--- config.mk ---
export PLATFORM = asap7
export DESIGN_NAME = down_counter_cbi_cbo
export DESIGN_NICKNAME = d
export VERILOG_FILES = /design/src/rtl/down_counter_cbi_cbo.sv
export SDC_FILE = /design/constraint.sdc
export NUM_CORES = 1
export LEC_CHECK = 0
export ABC_AREA = 0
export BUFFER_PORTS_ARGS = -buffer_cell BUFx3_ASAP7_75t_R
export CAP_MARGIN = 20
export CELL_PAD_IN_SITES_DETAIL_PLACEMENT = 0
export CELL_PAD_IN_SITES_GLOBAL_PLACEMENT = 1
export CORE_MARGIN = 1
export CORE_UTILIZATION = 38
export CORNER = BC
export DETAILED_ROUTE_END_ITERATION = 8
export PLACE_DENSITY = 0.89
export RECOVER_POWER = 25
export SKIP_CTS_REPAIR_TIMING = 1
export SLEW_MARGIN = 20
export SYNTH_ARGS = -nofsm -noshare
export SYNTH_HDL_FRONTEND = slang
export SYNTH_SLANG_ARGS = --single-unit
--- constraint.sdc ---
# times in ps, capacitances in fF
create_clock -name CLK -period 160 [get_ports CLK]
set_input_delay 8 -clock CLK [delete_from_list [all_inputs] [get_ports CLK]]
set_output_delay 8 -clock CLK [all_outputs]
set_load 10 [all_outputs]
--- src/rtl/down_counter_cbi_cbo.sv ---
// down_counter_cbi_cbo: cascadable down counter with borrow chain, load, reload and one-shot halt
module down_counter_cbi_cbo #(
    parameter int WIDTH = 4,
    parameter logic [WIDTH-1:0] RLD_INIT = {WIDTH{1'b1}}
) (
    input  logic             CLK,
    input  logic             CD,
    input  logic             CBI,
    input  logic             LD,
    input  logic [WIDTH-1:0] D,
    input  logic             RLD_WE,
    input  logic [WIDTH-1:0] RLD,
    input  logic             ONESHOT,
    input  logic             UF_CLR,
    output logic [WIDTH-1:0] Q,
    output logic             CBO,
    output logic             UF,
    output logic             RUN
);
    typedef enum logic {COUNT = 1'b0, HALT = 1'b1} state_t;
    state_t           state_q, state_d;
    logic [WIDTH-1:0] q_q, q_d, rld_q, rld_d;
    logic             uf_q, uf_d;
    logic             zero, run, uf_ev;
    assign zero  = q_q == '0;
    assign run   = state_q == COUNT;
    assign uf_ev = run && CBI && zero && !LD;
    always_comb begin
        q_d     = q_q;
        state_d = state_q;
        rld_d   = RLD_WE ? RLD : rld_q;
        uf_d    = uf_ev || (uf_q && !UF_CLR);
        if (LD) begin
            q_d     = D;
            state_d = COUNT;
        end else if (run && CBI) begin
            // underflow reloads the pre-write reload value
            if (!zero)
                q_d = q_q - 1'b1;
            else if (ONESHOT)
                state_d = HALT;
            else
                q_d = rld_q;
        end
    end
    always_ff @(posedge CLK) begin
        if (CD) begin
            q_q     <= '0;
            rld_q   <= RLD_INIT;
            uf_q    <= 1'b0;
            state_q <= COUNT;
        end else begin
            q_q     <= q_d;
            rld_q   <= rld_d;
            uf_q    <= uf_d;
            state_q <= state_d;
        end
    end
    assign Q   = q_q;
    assign UF  = uf_q;
    assign RUN = run;
    assign CBO = CBI && zero && run;
endmodule

==> results of run 1 <==
final timing paths:
| path | cells past startpoint | to | slack (ps) | startpoint |
|---|---|---|---|---|
| setup / recovery | 3 | CBO | 4 | Q[2] |
| setup reg to reg | 5 | Q[0] | 12 | Q[2] |
| hold reg to reg | 2 | rld_q[2] | 46 | rld_q[2] |
| hold / removal | 3 | Q[1] | 0.8 | D[1] |
state kept, by name, summed over array words and instances, names as in the netlist:
register  cells
Q             4
rld_q         4
state_q       1
UF            1
where the power goes:
group           total, W  leakage [nW]  internal, W  switching (W)
sequential      0.000108          1.62     0.000102     0.00000595
clock          0.0000747         0.217    0.0000401      0.0000346
combinational  0.0000992          6.04    0.0000482      0.0000509
final cells by class:
type,count,area share [%]
clock buffers,4,2.60
inverters,10,3.40
multi-input cells,46,41.4
repair buffers,33,21.9
well taps,34,7.70
flip-flops and latches,10,23.0
metal layers:
metal / global-route usage [%] / part of all wire, % / up-vias
M1: - / - / 304
M2: 8.42 / 36 / 344
M3: 8.91 / 48 / 34
M4: 3.00 / 9.0 / 16
M5: 2.36 / 5.4 / 0
M6: 0 / 0 / 0
M7: 0 / 0 / -
cells by family (layout without fill, tap and decap cells):
kind of cell,Yosys count,in the layout,synth area share [%]
and+or+nand+nor,27,27,30.5
AOI/OAI and AO/OA,18,18,26.5
buffers and inverters,14,47,9.15
DFF,10,10,32.1
xor gates and xnor gates,1,1,1.77
critical path: cells and delay by family (launching register included):
family                 cells  cell delay (ps)
DFF                        1               48
and+or+nand+nor            2               48
buffers and inverters      1               20
placed cells by master (no fill, tap or decap):
cell	n
INVx1	10
AND3x1	4
AND2x2	2
AO21x1	4
AO211x2	1
NAND2x1	6
OAI21x1	1
AOI221x1	1
OA211x2	1
OR2x2	5
AND4x2	1
BUFx4f	1
BUFx3	28
DFFHQNx1	7
AND4x1	1
AND5x2	1
AND3x4	1
OA31x2	1
DFFHQNx2	3
XOR2x2	1
NOR2x1	4
OA21x2	4
AND5x1	1
AOI211x1	3
AOI21x1	2
OR4x1	1
BUFx2	8
metrics by stage:
step                      instance area [um^2]  setup TNS [ps]
after floorplan                           9.08               0
after global placement                    11.6               0
after detailed placement                  11.6               0
after CTS                                 11.9           -10.1
after global routing                      12.9          -0.323
final                                     12.9               0
==> results by stage, run 1 <==
Place:
- Detailed placement ended at an HPWL of 135 um.
- Timing analysis after detailed placement gives a worst setup slack of 19.2 ps.
- The congestion estimate from routability-driven global placement came to 0.462.
- During placement, the flow inserted port buffers numbering 21.
- The cell count after placement is 122.

Finish:
- Across the whole layout, storage elements account for 2.96 um^2.
- 0 antenna diodes ended up in the layout.
- The total of fill cells in the finished design is 130.
- The fraction of final layout cells sized beyond drive strength 1 is 56.3%.
- Measured on the finished design, the core utilization comes to 57.7%.
- The number of nets in the layout is 119.
- The multi-input combinational cells in the finished layout cover a total of 5.34 um^2.
- The relative area change from synthesis to final layout is 41.7%.
- The count of cells in the finished layout, fillers not included, comes to 137.

Hold path:
- The path class of the lowest-slack min-delay path is in2reg.

Power and ir drop:
- The largest voltage drop on the vdd net is 8.69 mV.
- The static leakage is 7.87 nW.
- The power density relative to cell area is 21900 nW/um^2.
- The power after layout is 0.000282 W.

Routing:
- The final route contains 698 vias.
- The number of DRC markers in iteration 0 is 3.
- The count of TritonRoute iterations in the first routing pass is 2.
- The detailed-route wire length is 166 um.
- In the routed layout, each cell is associated on average with a via count of 5.09.
- For this run, design rule violations remaining after detail routing come to 0.
- The sum of M3 wire segment lengths after detailed routing is 80 um.
- After detailed routing, the average wire length per cell comes to 1.21 um.
- The post-detailed-route count of antenna-violating nets is 0.
- The routed wire length on M4 is 15 um.
- In the final routing, the length of wire on M2 measures 60 um.

STA:
- The post-layout worst setup margin is 4.35 ps.
- The measured slew at the worst slew-check pin is 45.5 ps.
- The number of max-slew violations in the final report is 0.
- Setup violations remaining at the end of the flow were counted as 0.
- The worst path uses 97.3% of the clock period.
- Hold is met by 0.814 ps.
- Static timing analysis puts the maximum clock frequency at 6420 MHz.
- On the final layout, the worst clock skew is 1.55 ps.
- The relative slew slack is 85.8%.
- The final-report hold violation count came to 0.
- The final critical delay including setup and external delays is 156 ps.

CTS:
- No sink is reached through more buffers than the 2 on the longest clock path.
- Buffers inserted during clock tree synthesis total 3.
- The clock root buffer master is BUFx2.
- Clock latency on the worst-skew pair, taken at its later pin, is 30 ps.
- The clock-pin slew on the worst setup and hold paths is 15 ps.
- CTS built an H-tree with a depth of 1.
- The sink count of the clock tree is 10.
- TritonCTS built the clock tree.

Synth:
- The net count after synthesis is 85.
- Counting every instance in the synthesized netlist gives 70.
- The count of different cell masters after synthesis is 26.
- The total standard cell area after synthesis is 9.08 um^2.
- The share of synthesized registers carrying an async set or reset is 0%.
- Counting instances in the post-synthesis netlist gives the leading cell types as 10 x DFFHQNx1, 10 x INVx1, 6 x NAND2x1, 5 x OR2x2.
- The share of the yosys chip area belonging to registers is 32.1%.
- The share of synthesized area in the top cell type comes to 32.1%.
- Among all flip-flop cells after synthesis, the most frequent one is DFFHQNx1.
- The leading area contributor after synthesis is DFFHQNx1.
- Each instance of the synthesized netlist takes up on average 0.130 um^2.
- Synthesis inferred 10 register bits.
- The Yosys warning count is 1.
- Yosys attributes the largest share of cell area to DFFHQNx1 32%, AOI211x1 5.8%, NAND2x1 5.8%.

Critical path:
- The type of the worst setup path is reg2out.
- STA classifies the critical path startpoint as a flop.
- Data on the critical path arrives at its endpoint at 148 ps.
- Of all nets on the critical path, the largest fanout is 5.
- Walking the worst path, the cells encountered are AND4x2 > AND2x2 > BUFx3.
- The worst-path cell with the longest stage delay is DFFHQNx2.
- The delay of the slowest cell on the worst path is 48 ps.
- The type of destination of the critical path is an output port.
- For the worst setup path, the data required time is 152 ps.

Floorplanning:
- Row generation in the floorplan step produced 17 rows.
- The die is 6.89 um tall.
- Once the floorplan was initialized, standard cells occupied 40.7% of the core.
- The number of top-level pins is 22.
- The die covers 47.5 um^2.
- The floorplan step set the die width to 6.89 um.
- In this run the standard cell core region covers 22.3 um^2.

Global routing:
- The first global-routing pass estimated 275 um of wire.
- Summed over all layers, the global routing overflow is 0.
- The total global-route track usage is 4.60%.
- The number of global-route vias before repair is 661.
- The pin count of the biggest net entering global routing is 9.

Flow run:
- The max capacitance violation total is 0.

Run status:
- The run finished with clean final reports.
Power figures use the tool's default switching activity.
==> run 2, diff against run 1 <==
==> constraint.sdc (replaced) <==
# times in ps, capacitances in fF
create_clock -name CLK -period 160 [get_ports CLK]
set_input_delay 24 -clock CLK [delete_from_list [all_inputs] [get_ports CLK]]
set_output_delay 24 -clock CLK [all_outputs]
set_load 10 [all_outputs]
==> results by stage, run 2 (synthesis gave the netlist of run 1 again) <==
Run status:
- The flow ran to the end, but the final reports show violations.
- The final reports fail on negative setup slack.

Place:
- The final weighted congestion in routability-driven placement was 0.471 (+1.9%).
- The port buffer count is 21 (unchanged).
- The post-placement cell area is 12.0 um^2 (+3.0%).
- The post-placement setup slack is 18.0 ps (-1.20 ps).
- The half-perimeter wire length after placement is 137 um (+1.2%).
- The cell count after placement is 126 (+3.3%).

Critical path:
- The delay of the slowest cell on the worst path is 47 ps (about the same).
- The maximum fanout encountered on the critical timing path is 4 (-1).
- The worst flop-to-flop path startpoint is Q[2].
- The critical path data arrival time is 138 ps (-9 ps).
- The count of buffering cells on the critical path with inverters included is 1 (unchanged).
- The destination of the worst register-to-register timing path is Q[0].
- The path depth of the worst reg2reg path is 5 (unchanged).
- The family with the most delay on the worst path is simple AND/OR/NAND/NOR gates.
- The type of the worst setup path is reg2out.
- The required time at the endpoint of the critical path is 136 ps (-16 ps).
- The startpoint type of the worst setup path is a flop.
- The reg-to-reg setup timing slack is 12 ps (about the same).
- The type of destination of the critical path is an output port.
- On the critical path, the stage with the largest delay is an instance of DFFHQNx2.
- Traced cell by cell, the critical path runs through AND4x2 > AND2x4 > BUFx12f.

Floorplanning:
- The die footprint is 47.5 um^2 (unchanged).
- The number of rows created at floorplan is 17 (unchanged).
- The width of the chip came to 6.89 um (unchanged).
- The initial core utilization is 40.7% (unchanged).
- The die boundary height is 6.89 um (unchanged).
- The floorplan core area is 22.3 um^2 (unchanged).
- The number of top-level pins is 22 (unchanged).

Hold path:
- In this run the most critical hold path is launched from CD.
- For hold timing, the worst endpoint is Q[0].
- The number of cells on the worst hold path came to 2 (-1).
- The min-delay analysis places its worst path in the category in2reg.

Global routing:
- The number of global-route vias before repair is 680 (+2.9%).
- The total global routing overflow was 0 (unchanged).
- The wire length of the first global-routing pass came to 281 um (+2.2%).
- The pin count of the biggest net entering global routing is 9 (unchanged).
- The total global-route track usage came to 4.60% (about the same).

CTS:
- The clock insertion delay at the later pin of the skew report is 29 ps (about the same).
- TritonCTS built the clock tree.
- The maximum buffer depth of the clock tree came to 2 (unchanged).
- The clock-pin slew on the worst setup and hold paths is 15 ps (about the same).
- The clock root buffer master is BUFx2.
- The number of levels in the clock H-tree is 1 (unchanged).
- The sink count of the clock tree came to 10 (unchanged).
- The number of buffers created by CTS is 3 (unchanged).

STA:
- Setup repair after global routing could not meet its margin everywhere.
- The post-layout worst setup margin came to -2.19 ps (-6.54 ps).
- The relative slew slack is 85.4% (-0.36 points).
- The number of max-slew violations in the final report is 0 (unchanged).
- The worst-case clock skew is 1.91 ps (+0.365 ps).
- The fraction of the cycle the final worst path needs was 101% (+4.1 points).
- The final number of setup-violating endpoints is 1 (+1).
- The final critical delay including setup and external delays was 162 ps (+6.54 ps).
- The final-report hold violation count is 0 (unchanged).
- The measured slew at the worst slew-check pin is 46.7 ps (+1.16 ps).
- The fmax came to 6170 MHz (-4.0%).

Routing:
- The number of DRC markers in iteration 0 is 6 (+3).
- The detailed-route wire length came to 170 um (+2.4%).
- The number of vias per cell is 5.30 (+4.1%).
- The average detailed-routed wire length per instance is 1.29 um (+6.3%).
- The count of TritonRoute iterations in the first routing pass came to 2 (unchanged).
- The routed wire length on M4 is 20 um (+33%).
- The M2 wire length is 63 um (+5.0%).
- The post-detailed-route count of antenna-violating nets is 0 (unchanged).
- The overall via count from detail_route was 700 (+0.29%).
- The sum of M3 wire segment lengths after detailed routing was 74 um (-7.5%).
- The total DRC errors in the routed layout is 0 (unchanged).

Finish:
- In the layout the commonest cells are 26 x BUFx3, 9 x DFFHQNx1, 9 x INVx1.
- The count of non-filler cells in the finished layout came to 132 (-3.6%).
- The fraction of final layout cells sized beyond drive strength 1 came to 53.1% (-3.2 points).
- The library cell used most frequently in the layout, excluding fill and tap cells, is BUFx3.
- The cell area after layout is 12.8 um^2 (-0.68%).
- The number of antenna cells inserted is 0 (unchanged).
- The number of nets in the layout is 114 (-4.2%).
- The relative area change from synthesis to final layout is 40.8%.

Power and ir drop:
- The largest voltage drop on the vdd net came to 8.61 mV (-0.97%).
- The power density relative to cell area is 22300 nW/um^2 (+1.7%).
- The power after layout came to 0.000285 W (+1.0%).
- The static leakage is 7.94 nW (+0.86%).

Flow run:
- The max capacitance violation total came to 0 (unchanged).
==> run 2: changes by cell type in the layout (fill, tap and decap cells not counted), sizes merged <==
cell  before  now
BUF       37   32
==> run 2: where the power goes <==
group,total [W],switching [W],internal (W)
Combinational,0.000105,0.0000530,0.0000516
Clock,0.0000736,0.0000335,0.0000401
Sequential,0.000107,0.00000507,0.000102
==> run 2: worst max-delay path by stage <==
| stage | start | to | slack [ps] | cells past startpoint |
|---|---|---|---|---|
| global placement | Q[2] | CBO | 19 | 3 |
| global route | Q[2] | CBO | -6 | 3 |
| detailed placement | Q[2] | CBO | 18 | 3 |
| floorplan | state_q | Q[3] | 5 | 3 |
| finish | Q[2] | CBO | -2 | 3 |
| CTS | Q[2] | CBO | -16 | 3 |
==> run 2: area by class of cell <==
cell class,instances,area [um^2]
fill,121,9.52
multi-input combinational,46,5.39
sequential,10,2.93
timing repair buffer,28,2.68
tap,34,0.991
inverter,10,0.452
clock buffer,4,0.335
==> run 2: stage by stage <==
step           hold WS (ps)  util (%)  setup TNS (ps)
6_report               6.75      57.3           -2.19
5_1_grt                6.34      57.3           -5.65
4_1_cts                6.14      55.1           -16.3
3_5_place_dp           39.6      53.6               0
3_3_place_gp           39.4      53.6               0
2_1_floorplan          27.0         -               0
==> run 2: routing by layer <==
layer / GRT usage (%) / part of all wire [%] / vias to the layer above
M6: 0 / 0 / 0
M3: 7.92 / 44 / 44
M4: 3.60 / 12 / 13
M1: - / - / 294
M2: 9.39 / 37 / 349
M5: 1.93 / 6.5 / 0
M7: 0 / 0 / -
==> run 3, diff against run 2 <==
- CORE_ASPECT_RATIO: not set -> 1.2
==> results by stage, run 3 (synthesis gave the netlist of run 1 again) <==
Global routing:
- The total global routing overflow is 0 (unchanged).
- The total global-route track usage is 4.69% (+0.094 points).
- The pin count of the biggest net entering global routing is 9 (unchanged).
- The number of global-route vias before repair came to 683 (+0.44%).
- The wire length of the first global-routing pass was 273 um (-2.8%).

CTS:
- TritonCTS built the clock tree.
- The clock-pin slew on the worst setup and hold paths is 14 ps (about the same).
- The number of levels in the clock H-tree is 1 (unchanged).
- The sink count of the clock tree is 10 (unchanged).
- The clock insertion delay at the later pin of the skew report was 28 ps (about the same).
- The maximum buffer depth of the clock tree is 2 (unchanged).
- The clock root buffer master is BUFx2.
- The number of buffers created by CTS is 3 (unchanged).

STA:
- The number of max-slew violations in the final report is 0 (unchanged).
- The fmax came to 6060 MHz (-1.7%).
- The post-layout worst setup margin is -5.02 ps (-2.83 ps).
- The relative slew slack is 85.7% (+0.25 points).
- The fraction of the cycle the final worst path needs is 103% (+1.8 points).
- The worst hold slack across all endpoints came to 9.97 ps (+3.22 ps).
- The final number of setup-violating endpoints came to 1 (unchanged).
- The final-report hold violation count is 0 (unchanged).
- Setup repair after global routing could not meet its margin everywhere.
- The final critical delay including setup and external delays is 165 ps (+2.83 ps).
- The measured slew at the worst slew-check pin came to 45.9 ps (-0.805 ps).
- The worst-case clock skew was 1.32 ps (-0.589 ps).
- The setup total negative slack is -5.02 ps (-2.83 ps).

Run status:
- The checks that failed: negative setup slack.
- The run finished, with violations left.

Critical path:
- The required time at the endpoint of the critical path is 136 ps (about the same).
- The maximum fanout encountered on the critical timing path is 5 (+1).
- STA classifies the critical path startpoint as a flop.
- The count of buffering cells on the critical path with inverters included came to 1 (unchanged).
- The start point of the critical path is Q[2].
- The worst register-to-register path begins at Q[2].
- The type of the worst setup path is reg2out.
- The signal on the critical path passes through AND4x2 > AND2x4 > BUFx6f.
- Broken down by cell family, the worst path's largest delay share belongs to simple AND/OR/NAND/NOR gates.
- The delay of the slowest cell on the worst path is 48 ps (about the same).
- The critical path data arrival time is 141 ps (+3 ps).
- The worst-path cell with the longest stage delay is DFFHQNx2.
- The type of destination of the critical path is an output port.

Finish:
- The number of antenna cells inserted came to 0 (unchanged).
- The cell area after layout is 12.5 um^2 (-2.3%).
- The number of nets in the layout was 113 (-0.88%).
- The fraction of final layout cells sized beyond drive strength 1 came to 51.0% (-2.0 points).
- The most frequent standard cell in the layout excluding fill and tap cells is BUFx3.
- Leaving out fill and tap cells, the most frequent cells in the layout are 25 x BUFx3, 10 x INVx1, 9 x DFFHQNx1.
- Relative to the synthesized area, the layout overhead comes to 37.6%.
- The core occupancy in the finished layout is 55.0% (-2.3 points).

Routing:
- The number of DRC markers in iteration 0 came to 10 (+4).
- The average detailed-routed wire length per instance is 1.21 um (-6.1%).
- The post-detailed-route count of antenna-violating nets is 0 (unchanged).
- The count of TritonRoute iterations in the first routing pass is 2 (unchanged).
- The routed wire length on M4 is 12 um (-40%).
- The number of vias per cell was 5.04 (-4.9%).
- The detailed-route wire length is 162 um (-4.7%).
- The M2 wire length is 60 um (-4.8%).
- The overall via count from detail_route is 676 (-3.4%).
- The total DRC errors in the routed layout is 0 (unchanged).
- The sum of M3 wire segment lengths after detailed routing was 82 um (+11%).

Place:
- The final weighted congestion in routability-driven placement was 0.466 (-0.98%).
- The half-perimeter wire length after placement came to 144 um (+5.4%).
- The port buffer count was 21 (unchanged).
- The post-placement cell area is 12.0 um^2 (+0.24%).

Floorplanning:
- The floorplan core area is 22.7 um^2 (+1.8%).
- The die boundary height is 7.36 um (+6.8%).
- The width of the chip is 6.46 um (-6.2%).
- The die footprint was 47.5 um^2 (+0.18%).
- The number of top-level pins was 22 (unchanged).
- The initial core utilization came to 40.0% (-0.73 points).
- The number of rows created at floorplan is 19 (+2).

Hold path:
- The startpoint of the most critical hold path is CD.
- The path class of the lowest-slack min-delay path is in2reg.

Power and ir drop:
- The static leakage is 7.51 nW (-5.5%).
- The power after layout is 0.000262 W (-8.1%).
- The largest voltage drop on the vdd net is 4.83 mV (-44%).
- The power density relative to cell area is 21000 nW/um^2 (-6.0%).

Flow run:
- The max capacitance violation total is 0 (unchanged).
==> run 3: worst paths after layout <==
path | cells past startpoint | endpoint | slack, ps
min reg2reg | 2 | rld_q[2] | 46
max reg2reg | 4 | Q[0] | 21
min | 2 | Q[0] | 10
max | 3 | CBO | -5
==> run 3: power by group <==
group | switching [W] | total (W) | leakage, nW | internal [W]
clock network | 0.0000306 | 0.0000559 | 0.130 | 0.0000253
registers | 0.00000552 | 0.000107 | 1.54 | 0.000102
logic | 0.0000511 | 0.0000986 | 5.83 | 0.0000474
total | 0.0000873 | 0.000262 | 7.51 | 0.000175
==> run 3: layer usage <==
layer  up-vias  share of wire [%]  track usage, %
M7           -                  0               0
M6           0                  0               0
M5           0                4.3            1.96
M4          11                7.4            2.48
M3          29                 51            10.2
M2         345                 37            8.29
M1         291                  -               -
==> run 3: cell type report <==
type	count	area, um^2
tap	38	1.11
fill	148	10.2
inverter	10	0.437
timing repair buffer	27	2.41
multi-input combinational	46	5.39
clock buffer	3	0.219
sequential	10	2.93
==> run 3: metrics by stage <==
stage / worst slack, ps / instances
global placement: 20.7 / 129
global route: -9.63 / 134
CTS: -13.9 / 132
finish: -5.02 / 134
detailed placement: 18.6 / 129
floorplan: 4.92 / 70
